## src/rtl/fir_host_if.sv

```systemverilog
// Frame controller and nibble serializer/deserializer between a parallel
// sample stream and a nibble-serial FIR processing-element chain.
module fir_host_if #(
  parameter int FRAME_LEN = 8
) (
  input  logic        clk,
  input  logic        rst_n,
  input  logic        in_valid,
  input  logic [7:0]  in_data,
  output logic        in_ready,
  output logic        pe_rdy,
  output logic [3:0]  pe_xin,
  output logic [3:0]  pe_yin,
  input  logic [3:0]  pe_yout,
  input  logic        pe_vld,
  output logic        out_valid,
  output logic [15:0] out_data,
  output logic        sync_err,
  output logic        busy
);

  typedef enum logic {IDLE, FRAME} state_t;

  localparam logic [7:0] F_LAST = 8'(FRAME_LEN - 1);

  state_t      state, state_nx;
  logic [7:0]  f, f_nx;
  logic        accept;
  logic [7:0]  x_reg;
  logic [15:0] acc;

  // The accumulator seed for the first PE is always zero.
  assign pe_yin = 4'h0;

  always_ff @(posedge clk or negedge rst_n) begin
    if (!rst_n) begin
      state <= IDLE;
      f     <= 8'd0;
    end else begin
      state <= state_nx;
      f     <= f_nx;
    end
  end

  // in_ready depends only on state/counter, never on in_valid.
  always_comb begin
    in_ready = (state == IDLE) || (f == F_LAST);
    accept   = in_valid && in_ready;
    state_nx = state;
    f_nx     = f;
    case (state)
      IDLE: begin
        if (accept) begin
          state_nx = FRAME;
          f_nx     = 8'd0;
        end
      end
      FRAME: begin
        if (f == F_LAST) begin
          f_nx = 8'd0;
          if (!accept) state_nx = IDLE;
        end else begin
          f_nx = f + 8'd1;
        end
      end
      default: begin
        state_nx = IDLE;
        f_nx     = 8'd0;
      end
    endcase
  end

  // Outputs are registered one cycle ahead of the frame slot they belong to,
  // so each is set on the edge that ends the preceding frame cycle.
  always_ff @(posedge clk or negedge rst_n) begin
    if (!rst_n) begin
      pe_rdy    <= 1'b0;
      pe_xin    <= 4'h0;
      out_valid <= 1'b0;
      out_data  <= 16'h0000;
      sync_err  <= 1'b0;
      busy      <= 1'b0;
      acc       <= 16'h0000;
      x_reg     <= 8'h00;
    end else begin
      pe_rdy    <= accept;
      pe_xin    <= 4'h0;
      out_valid <= 1'b0;
      busy      <= (state_nx == FRAME);
      if (accept) x_reg <= in_data;
      if (state == FRAME) begin
        case (f)
          8'd0: pe_xin <= x_reg[3:0];
          8'd1: begin
            pe_xin    <= x_reg[7:4];
            acc[3:0]  <= pe_yout;
          end
          8'd2: acc[7:4]  <= pe_yout;
          8'd3: acc[11:8] <= pe_yout;
          8'd4: begin
            acc[15:12] <= pe_yout;
            out_valid  <= 1'b1;
            out_data   <= {pe_yout, acc[11:0]};
          end
          default: ;
        endcase
        // The chain's valid must appear exactly in f5 and nowhere else.
        if ((f == 8'd5) != pe_vld) sync_err <= 1'b1;
      end
    end
  end

endmodule
```

## config.mk

```make
export PLATFORM = asap7
export DESIGN_NAME = fir_host_if
export DESIGN_NICKNAME = d
export VERILOG_FILES = /design/src/rtl/fir_host_if.sv
export SDC_FILE = /design/constraint.sdc
export NUM_CORES = 1
export LEC_CHECK = 0
export BUFFER_PORTS_ARGS = -buffer_cell BUFx2_ASAP7_75t_R
export CAP_MARGIN = 20
export CORE_UTILIZATION = 53
export CORNER = TC
export CTS_BUF_LIST = BUFx4_ASAP7_75t_R BUFx8_ASAP7_75t_R
export DETAILED_ROUTE_END_ITERATION = 16
export HOLD_SLACK_MARGIN = 15.0
export PLACE_DENSITY = 0.8
export SLEW_MARGIN = 20
export SYNTH_ARGS = -nofsm -noshare
export SYNTH_HDL_FRONTEND = slang
export SYNTH_SLANG_ARGS = --single-unit
```

## constraint.sdc

```tcl
# times in ps, capacitances in fF
create_clock -name clk -period 270 [get_ports clk]
set_input_delay 27 -clock clk [delete_from_list [all_inputs] [get_ports clk]]
set_output_delay 27 -clock clk [all_outputs]
set_load 5 [all_outputs]
```

After elaboration in Yosys (flattened, before gate mapping):

Cells that the tools add are included.

* memories: 0
* output and inout port bits: 29
* input port bits: 16
* RAM bits: 0
* latch bits: 0
* flip-flop bits (word level): 52
* word-level logic and storage cells: 39
* memory bits (read-only): 0

* add/subtract/negate cells: 1
* $mul: 0
* shift-type cells: 0
* div/mod/pow operators: 0
* order comparisons: 0
* muxes and demuxes: 10
* eq/ne operators: 8
* bitwise logic cells: 1
* reduce and logical (&&, ||, !) cells: 8

Operators with widths (number)
* $eq 8x3->1 const B: 3
* $eq 8x2->1 const B: 2
* $mux 8: 2
* $pmux 8 s2: 1
* $reduce_and 2->1: 5
* $add 8x1->8 const B: 1
* $eq 8x1->1 const B: 1
* $logic_not 8->1: 1
* $pmux 4 s2: 1
* $mux 1: 4
* $mux 4: 1
* $ne 2x2->1 const B: 1
* $pmux 1 s2: 1
* $logic_and 1x1->1: 1
* $logic_or 1x1->1: 1
* $ne 1x1->1: 1
* $not 1->1: 1

Longest topological paths before layout:

Gate-level depths: netlist of run 1.

* depth after elaboration: 6
* depth in mapped cells: 6
* depth with buffers taken out: 5

Worst setup path after synthesis of run 1:

OpenSTA, ideal clock, no wires.

* path type: register to register
* start point: register f[6]
* end point: register out_data[0]
* data required time: 251.0 ps
* setup slack: 13.4 ps
* stages on the path, launching flop included: 5
* data arrival time: 237.6 ps
* path buffers: 1
* clock period less this slack: 256.6 ps
* setup time: 19.0 ps
* cell sequence: DFFASRHQNx1 -> AND5x2 -> AND5x2 -> BUFx8 -> OA21x2

* longest elaborated chain between the ends: 2

Ends and longest elaborated chain
* from (decl): RTL line 27 `logic [7:0] f, f_nx;`
* from (signal assigned): RTL line 41 `f <= f_nx;`
* $eq 8x3->1: RTL line 92 `case (f)`
* $reduce_and 2->1 (no line)
* to (signal assigned): RTL line 103 `out_data <= {pe_yout, acc[11:0]};`
* to (decl): RTL line 17 `output logic [15:0] out_data,`

Every way passes these cells.
A chain may end at the register's enable or synchronous reset.

Worst setup path in the final report of run 1:

* start point: register f[6]
* end point: register out_data[4]

The elaborated chain is that of the path after synthesis.

==> results of run 1 <==
## power groups by stage
stage                     Clock (mW)  Sequential (mW)  Combinational (mW)
after floorplan                    0            0.139             0.00937
after global placement             0            0.139              0.0180
after detailed placement           0            0.139              0.0180
after CTS                      0.124            0.134              0.0252
after global routing           0.130            0.134              0.0271
final                          0.124            0.134              0.0255
## cell type report
cell class                      instances  area (um^2)  share of cell area (%)
Clock buffer                            7        0.787                    1.70
Clock inverter                          1       0.0875                   0.188
Inverter                               43         1.91                    4.11
Multi-Input combinational cell        119         12.2                    26.2
Sequential cell                        52         19.7                    42.5
Tap cell                               60         1.75                    3.77
Tie cell                               56         2.45                    5.28
Timing Repair Buffer                   95         7.55                    16.3
## placed cells by master, fill, tap and decap left out, drive strengths merged, types with 2 or more instances in the layout
cell       instances
BUF              102
DFFASRHQN         52
TIEHI             52
INV               44
AO21              28
NAND2             21
OA21              19
NOR2              16
OA211              6
AOI21              5
AND4               4
OR3                4
TIELO              4
AND5               3
OR2                2
OR5                2
AND3               2
XNOR2              2
OAI21              2
## through the flow
stage                     area, um^2  std cells
final                           46.4        433
after floorplan                 37.8        285
after detailed placement        42.1        382
after CTS                       46.2        431
after global placement          42.1        382
after global routing            46.4        433
## cell families after synthesis
family,count (synthesis)
other cells,2
compound gates,60
xor+xnor,3
simple gates,56
flops,52
buf+inv,58
## metal layers
metal | wire, um | track usage (%)
M6 | 0 | 0
M7 | 0 | 0
M2 | 191 | 14.5
M5 | 24 | 2.10
M3 | 307 | 16.8
M4 | 57 | 3.06
## worst register-to-register path, stage by stage, from the launching register on
cell,delay (ps)
DFFASRHQNx1,66
AND5x2,45
BUFx3,26
AND5x2,43
BUFx10,32
OA21x2,35
## worst max path at each step
stage	startpoint	end	slack [ps]	depth (start not counted)
floorplan	f[6]$_DFFE_PN0P_	out_data[0]$_DFFE_PN0P_	13	4
global placement	f[3]$_DFFE_PN0P_	out_data[15]$_DFFE_PN0P_	16	5
detailed placement	f[3]$_DFFE_PN0P_	out_data[15]$_DFFE_PN0P_	12	5
CTS	f[7]$_DFFE_PN0P_	in_ready	3	4
global route	f[1]$_DFFE_PN0P_	in_ready	-2	5
finish	f[6]$_DFFE_PN0P_	out_data[4]$_DFFE_PN0P_	8	5
## repair_timing
item                                    in CTS  in global routing
hold endpoints to repair                    47                  0
hold buffers                                33                  0
pin swaps                                    1                  2
setup buffers                                8                  2
resized for setup                            3                  2
endpoints found under the setup margin       1                 13
==> impl_metrics.py, run 1 <==
metrics = {
    "clock_network": {
        "clock-sinks": 52,
        "insertion_delay_ps": 58,
        "path_clk_slew_ps": 29,
        "clock-root-buffer": "BUFx4",
        "htree_num_levels": 2,
        "numCtsBuffers": 5,
        "cts_buffer_depth": 2,
        "cts_tree": "done",
    },
    "worst_setup_path": {
        "crit_type": "reg -> reg",
        "r2r-start": "f[6]$_DFFE_PN0P_",
        "critPathLaunchType": "flop",
        "critPathBufInv": 2,
        "r2r-end": "out_data[4]$_DFFE_PN0P_",
        "cp-end-kind": "flop",
        "crit_arrival_ps": 304,
        "rrSetupSlack_ps": 8,
        "crit_fanout": 33,
        "crit_top_cell": "AND5x2",
        "critical-path-slowest-cell": "DFFASRHQNx1",
        "worstPathRequired_ps": 312,
        "cp_slowest_stage_delay_ps": 66,
        "worst_r2r_path_depth": 5,
        "crit_chain": "AND5x2, BUFx3, AND5x2, BUFx10, OA21x2",
        "critPathTopFamily": "simple AND/OR/NAND/NOR gates",
    },
    "finish": {
        "areaGrowthSynthToFinish_pct": 30.9,
        "largest_reg_flops": 16,
        "top_regs": "out_data x16, acc x12",
        "final_nets": 388,
        "top_register": "out_data",
        "fillers": 324,
        "diodes": 0,
        "drive_gt1_share_pct": 38.9,
        "final_util_pct": 70.3,
    },
    "timing": {
        "rsz0062_at_grt": "true",
        "worst_slack_ps": 7.76,
        "finalHoldViolations": 0,
        "relSlewSlack_pct": 72.3,
        "setup_tns_ps": 0,
        "setup_viol": 0,
        "fin_worst_skew_ps": 4.45,
        "hold_ws_ps": 19.9,
        "period_share_pct": 97.1,
        "max_slew.worst_pin.slew_ps": 88.5,
        "max_freq_mhz": 3810,
        "post-route-min-period_ps": 262,
        "slew_violations": 0,
    },
    "pwr": {
        "power.density_nw_per_um2": 6110,
        "pwr-share-clk_pct": 43.8,
        "netSwitchingFraction_pct": 30.3,
        "power.leakage_nw": 39.5,
        "peakVddDrop_v": 0.00254,
        "p_sw_uw": 85.9,
        "power_frac_seq_pct": 47.2,
        "total_power_uw": 283,
        "p_comb_share_pct": 9.0,
        "p_int_uw": 198,
    },
    "placement": {
        "dp_hpwl_um": 420,
        "io_buffers": 40,
        "gp_congestion": 0.525,
        "dp_slack_ps": 12.0,
    },
    "detailed_routing": {
        "drt-initial-drc-count": 45,
        "vias": 2358,
        "drc_errors": 0,
        "drt_wl_total_um": 580,
        "routedWlPerCell_um": 1.34,
        "detail_route.first_pass.iterations": 3,
        "vias_per_cell": 5.45,
        "ant_nets": 0,
    },
    "grt": {
        "grt_overflow_total": 0,
        "grt_max_degree": 34,
        "grt_pass1_wl_um": 981,
        "grtUsageTotal_pct": 7.50,
        "grt_pass1_vias": 2317,
    },
    "die": {
        "coreArea_um2": 66.0,
        "num_io_pins": 45,
        "start_util_pct": 53.7,
        "die_y_um": 10.2,
        "die_area_um2": 104,
        "die_x_um": 10.2,
        "placementRows": 30,
    },
    "yosys": {
        "avgSynthCellArea_um2": 0.154,
        "ys_types": 28,
        "synth_comb_area_leader": "compound AO/OA/AOI/OAI gates",
        "synth.top_cell.area_share_pct": 55.6,
        "synth_area_leaders": "DFFASRHQNx1, AO21x1, OA21x2",
        "synthTopCellsByCount": "DFFASRHQNx1, INVx1, AO21x1",
        "ys.flop_type": "DFFASRHQNx1",
        "synth_compound_gate_area_share_pct": 16.7,
        "yosysTopAreaCell": "DFFASRHQNx1",
        "synthXorXnorAreaFrac_pct": 1.36,
        "syn-cell-area_um2": 35.5,
        "synthArstFlopShare_pct": 100,
        "seq_area_frac_synth_pct": 55.6,
        "synth.most_common_cell": "DFFASRHQNx1",
        "synth_simple_gate_area_share_pct": 16.2,
        "synthAdderAreaFrac_pct": 0,
        "synth-seq-cells": 52,
        "synth_cells": 231,
        "ys_warn_count": 1,
    },
    "run": {
        "cap_violations": 0,
    },
    "min_path": {
        "hold_depth": 4,
        "hold_path.class": "in -> reg",
        "worstHoldStart": "in_data[7]",
        "hold_path_end": "x_reg[7]$_DFFE_PN0P_",
    },
    "run_status": {
        "status": "completed",
    },
}
Note: power is estimated with default switching activity, not from simulation.
==> inputs of run 2 (changes only) <==
==> constraint.sdc (replaced) <==
# times in ps, capacitances in fF
create_clock -name clk -period 270 [get_ports clk]
set_input_delay 54 -clock clk [delete_from_list [all_inputs] [get_ports clk]]
set_output_delay 54 -clock clk [all_outputs]
set_load 5 [all_outputs]
==> impl_metrics.py, run 2 (synthesized netlist as in run 1, its figures left out) <==
metrics = {
    "timing": {
        "slew_violations": 0,
        "period_share_pct": 99.2,
        "relSlewSlack_pct": 71.9,
        "setup_viol": 0,
        "post-route-min-period_ps": 268,
        "fin_worst_skew_ps": 3.49,
        "worst_slack_ps": 2.22,
        "max_slew.worst_pin.slew_ps": 90.0,
        "max_freq_mhz": 3730,
        "finalHoldViolations": 0,
        "rsz0062_at_grt": "true",
    },
    "run": {
        "cap_violations": 0,
    },
    "die": {
        "placementRows": 30,
        "die_area_um2": 104,
        "start_util_pct": 53.7,
        "coreArea_um2": 66.0,
        "num_io_pins": 45,
        "die_y_um": 10.2,
        "die_x_um": 10.2,
    },
    "worst_setup_path": {
        "crit_arrival_ps": 214,
        "critPathTopFamily": "flip-flops",
        "cp-end-kind": "output pin",
        "critPathBufInv": 1,
        "cp_slowest_stage_delay_ps": 64,
        "critPathLaunchType": "flop",
        "crit_fanout": 2,
        "crit_type": "reg -> out",
        "worstPathRequired_ps": 216,
        "crit_chain": "AND5x2, AO21x2, BUFx6f",
        "critical-path-slowest-cell": "DFFASRHQNx1",
    },
    "pwr": {
        "peakVddDrop_v": 0.00175,
        "total_power_uw": 255,
        "power.leakage_nw": 37.5,
        "power.density_nw_per_um2": 5740,
    },
    "placement": {
        "postPlaceCellArea_um2": 42.4,
        "gp_congestion": 0.517,
        "dp_hpwl_um": 434,
        "dp_slack_ps": 14.4,
        "io_buffers": 40,
    },
    "detailed_routing": {
        "drt_wl_total_um": 562,
        "detail_route.first_pass.iterations": 2,
        "routedWlPerCell_um": 1.38,
        "route.m3.wl_um": 289,
        "vias": 2274,
        "wl_m4_um": 56,
        "drc_errors": 0,
        "ant_nets": 0,
        "drt-m2-wl_um": 192,
        "vias_per_cell": 5.59,
        "drt-initial-drc-count": 44,
    },
    "finish": {
        "final_nets": 364,
        "areaGrowthSynthToFinish_pct": 25.3,
        "drive_gt1_share_pct": 34.6,
        "diodes": 0,
        "final_util_pct": 67.3,
        "top_register": "out_data",
        "design_area_um2": 44.4,
        "layout_common_cells": "DFFASRHQNx1, TIEHIx1, BUFx2",
        "largest_reg_flops": 16,
        "top_regs": "out_data x16, acc x12",
    },
    "clock_network": {
        "cts_buffer_depth": 2,
        "clock-sinks": 52,
        "cts_tree": "done",
        "path_clk_slew_ps": 27,
        "htree_num_levels": 2,
        "numCtsBuffers": 5,
        "insertion_delay_ps": 57,
        "clock-root-buffer": "BUFx4",
    },
    "grt": {
        "grt_max_degree": 53,
        "grt_pass1_vias": 2139,
        "grt_overflow_total": 0,
        "grt_pass1_wl_um": 929,
        "grtUsageTotal_pct": 7.21,
    },
    "min_path": {
        "hold_path.class": "in -> reg",
    },
    "run_status": {
        "status": "completed",
    },
}
[run 2: changes by cell type in the layout (fill, tap and decap cells not counted), sizes merged]
| cell | change |
|---|---|
| BUF | -26 |
[run 2: layer usage]
layer	GRT usage, %	vias up	part of all wire [%]
M2	14.8	1229	34
M5	2.23	0	4.1
M6	0	0	0
M4	2.98	27	10
M7	0	-	0
M1	-	904	-
M3	15.3	114	51
[run 2: repair_timing]
| action | 4_1_cts | 5_1_grt |
|---|---|---|
| setup buffers | 6 | 1 |
| pin swaps | 3 | 2 |
| gates cloned | 0 | 0 |
| hold endpoints to repair | 7 | 5 |
| hold buffers | 4 | 5 |
| gates resized for setup | 4 | 4 |
| setup endpoints to repair | 1 | 2 |
[run 2: final timing paths]
kind	startpoint	end	slack [ps]	depth (start not counted)
min in group asynchronous	rst_n	out_data[2]$_DFFE_PN0P_	26	3
worst max register to register	f[5]$_DFFE_PN0P_	out_data[15]$_DFFE_PN0P_	9	6
worst min-delay path	pe_yout[1]	acc[1]$_DFFE_PN0P_	19	2
worst max-delay path	f[5]$_DFFE_PN0P_	in_ready	2	3
worst min register to register	acc[8]$_DFFE_PN0P_	out_data[8]$_DFFE_PN0P_	67	2
max in group asynchronous	rst_n	f[6]$_DFFE_PN0P_	208	3
[run 2: layout make-up]
| cell class | count | area (um^2) |
|---|---|---|
| multi-input combinational | 119 | 12.2 |
| fill | 345 | 21.6 |
| inverter | 43 | 1.91 |
| timing repair buffer | 71 | 5.85 |
| clock buffer | 5 | 0.510 |
| clock inverter | 1 | 0.0729 |
| tap | 60 | 1.75 |
| sequential | 52 | 19.7 |
| tie | 56 | 2.45 |
[run 2: through the flow]
step | instances | TNS, ps | hold slack (ps)
CTS | 401 | -1.96 | 15.2
finish | 407 | 0 | 18.5
floorplan | 285 | 0 | 32.8
global placement | 385 | 0 | 70.0
global route | 407 | -4.99 | 16.9
detailed placement | 385 | 0 | 70.9
[run 2: power breakdown]
group | switching (mW) | internal, mW
registers | 0.00000000000000000623 | 0.134
logic | 0.0149 | 0.00538
clock network | 0.0652 | 0.0355
total | 0.0801 | 0.175
[run 2: worst register-to-register path: cells and delay by family, from the launching register on]
family	cells	stage delay [ps]
buf+inv	2	60
simple gates	3	108
flops	1	64
compound gates	1	26
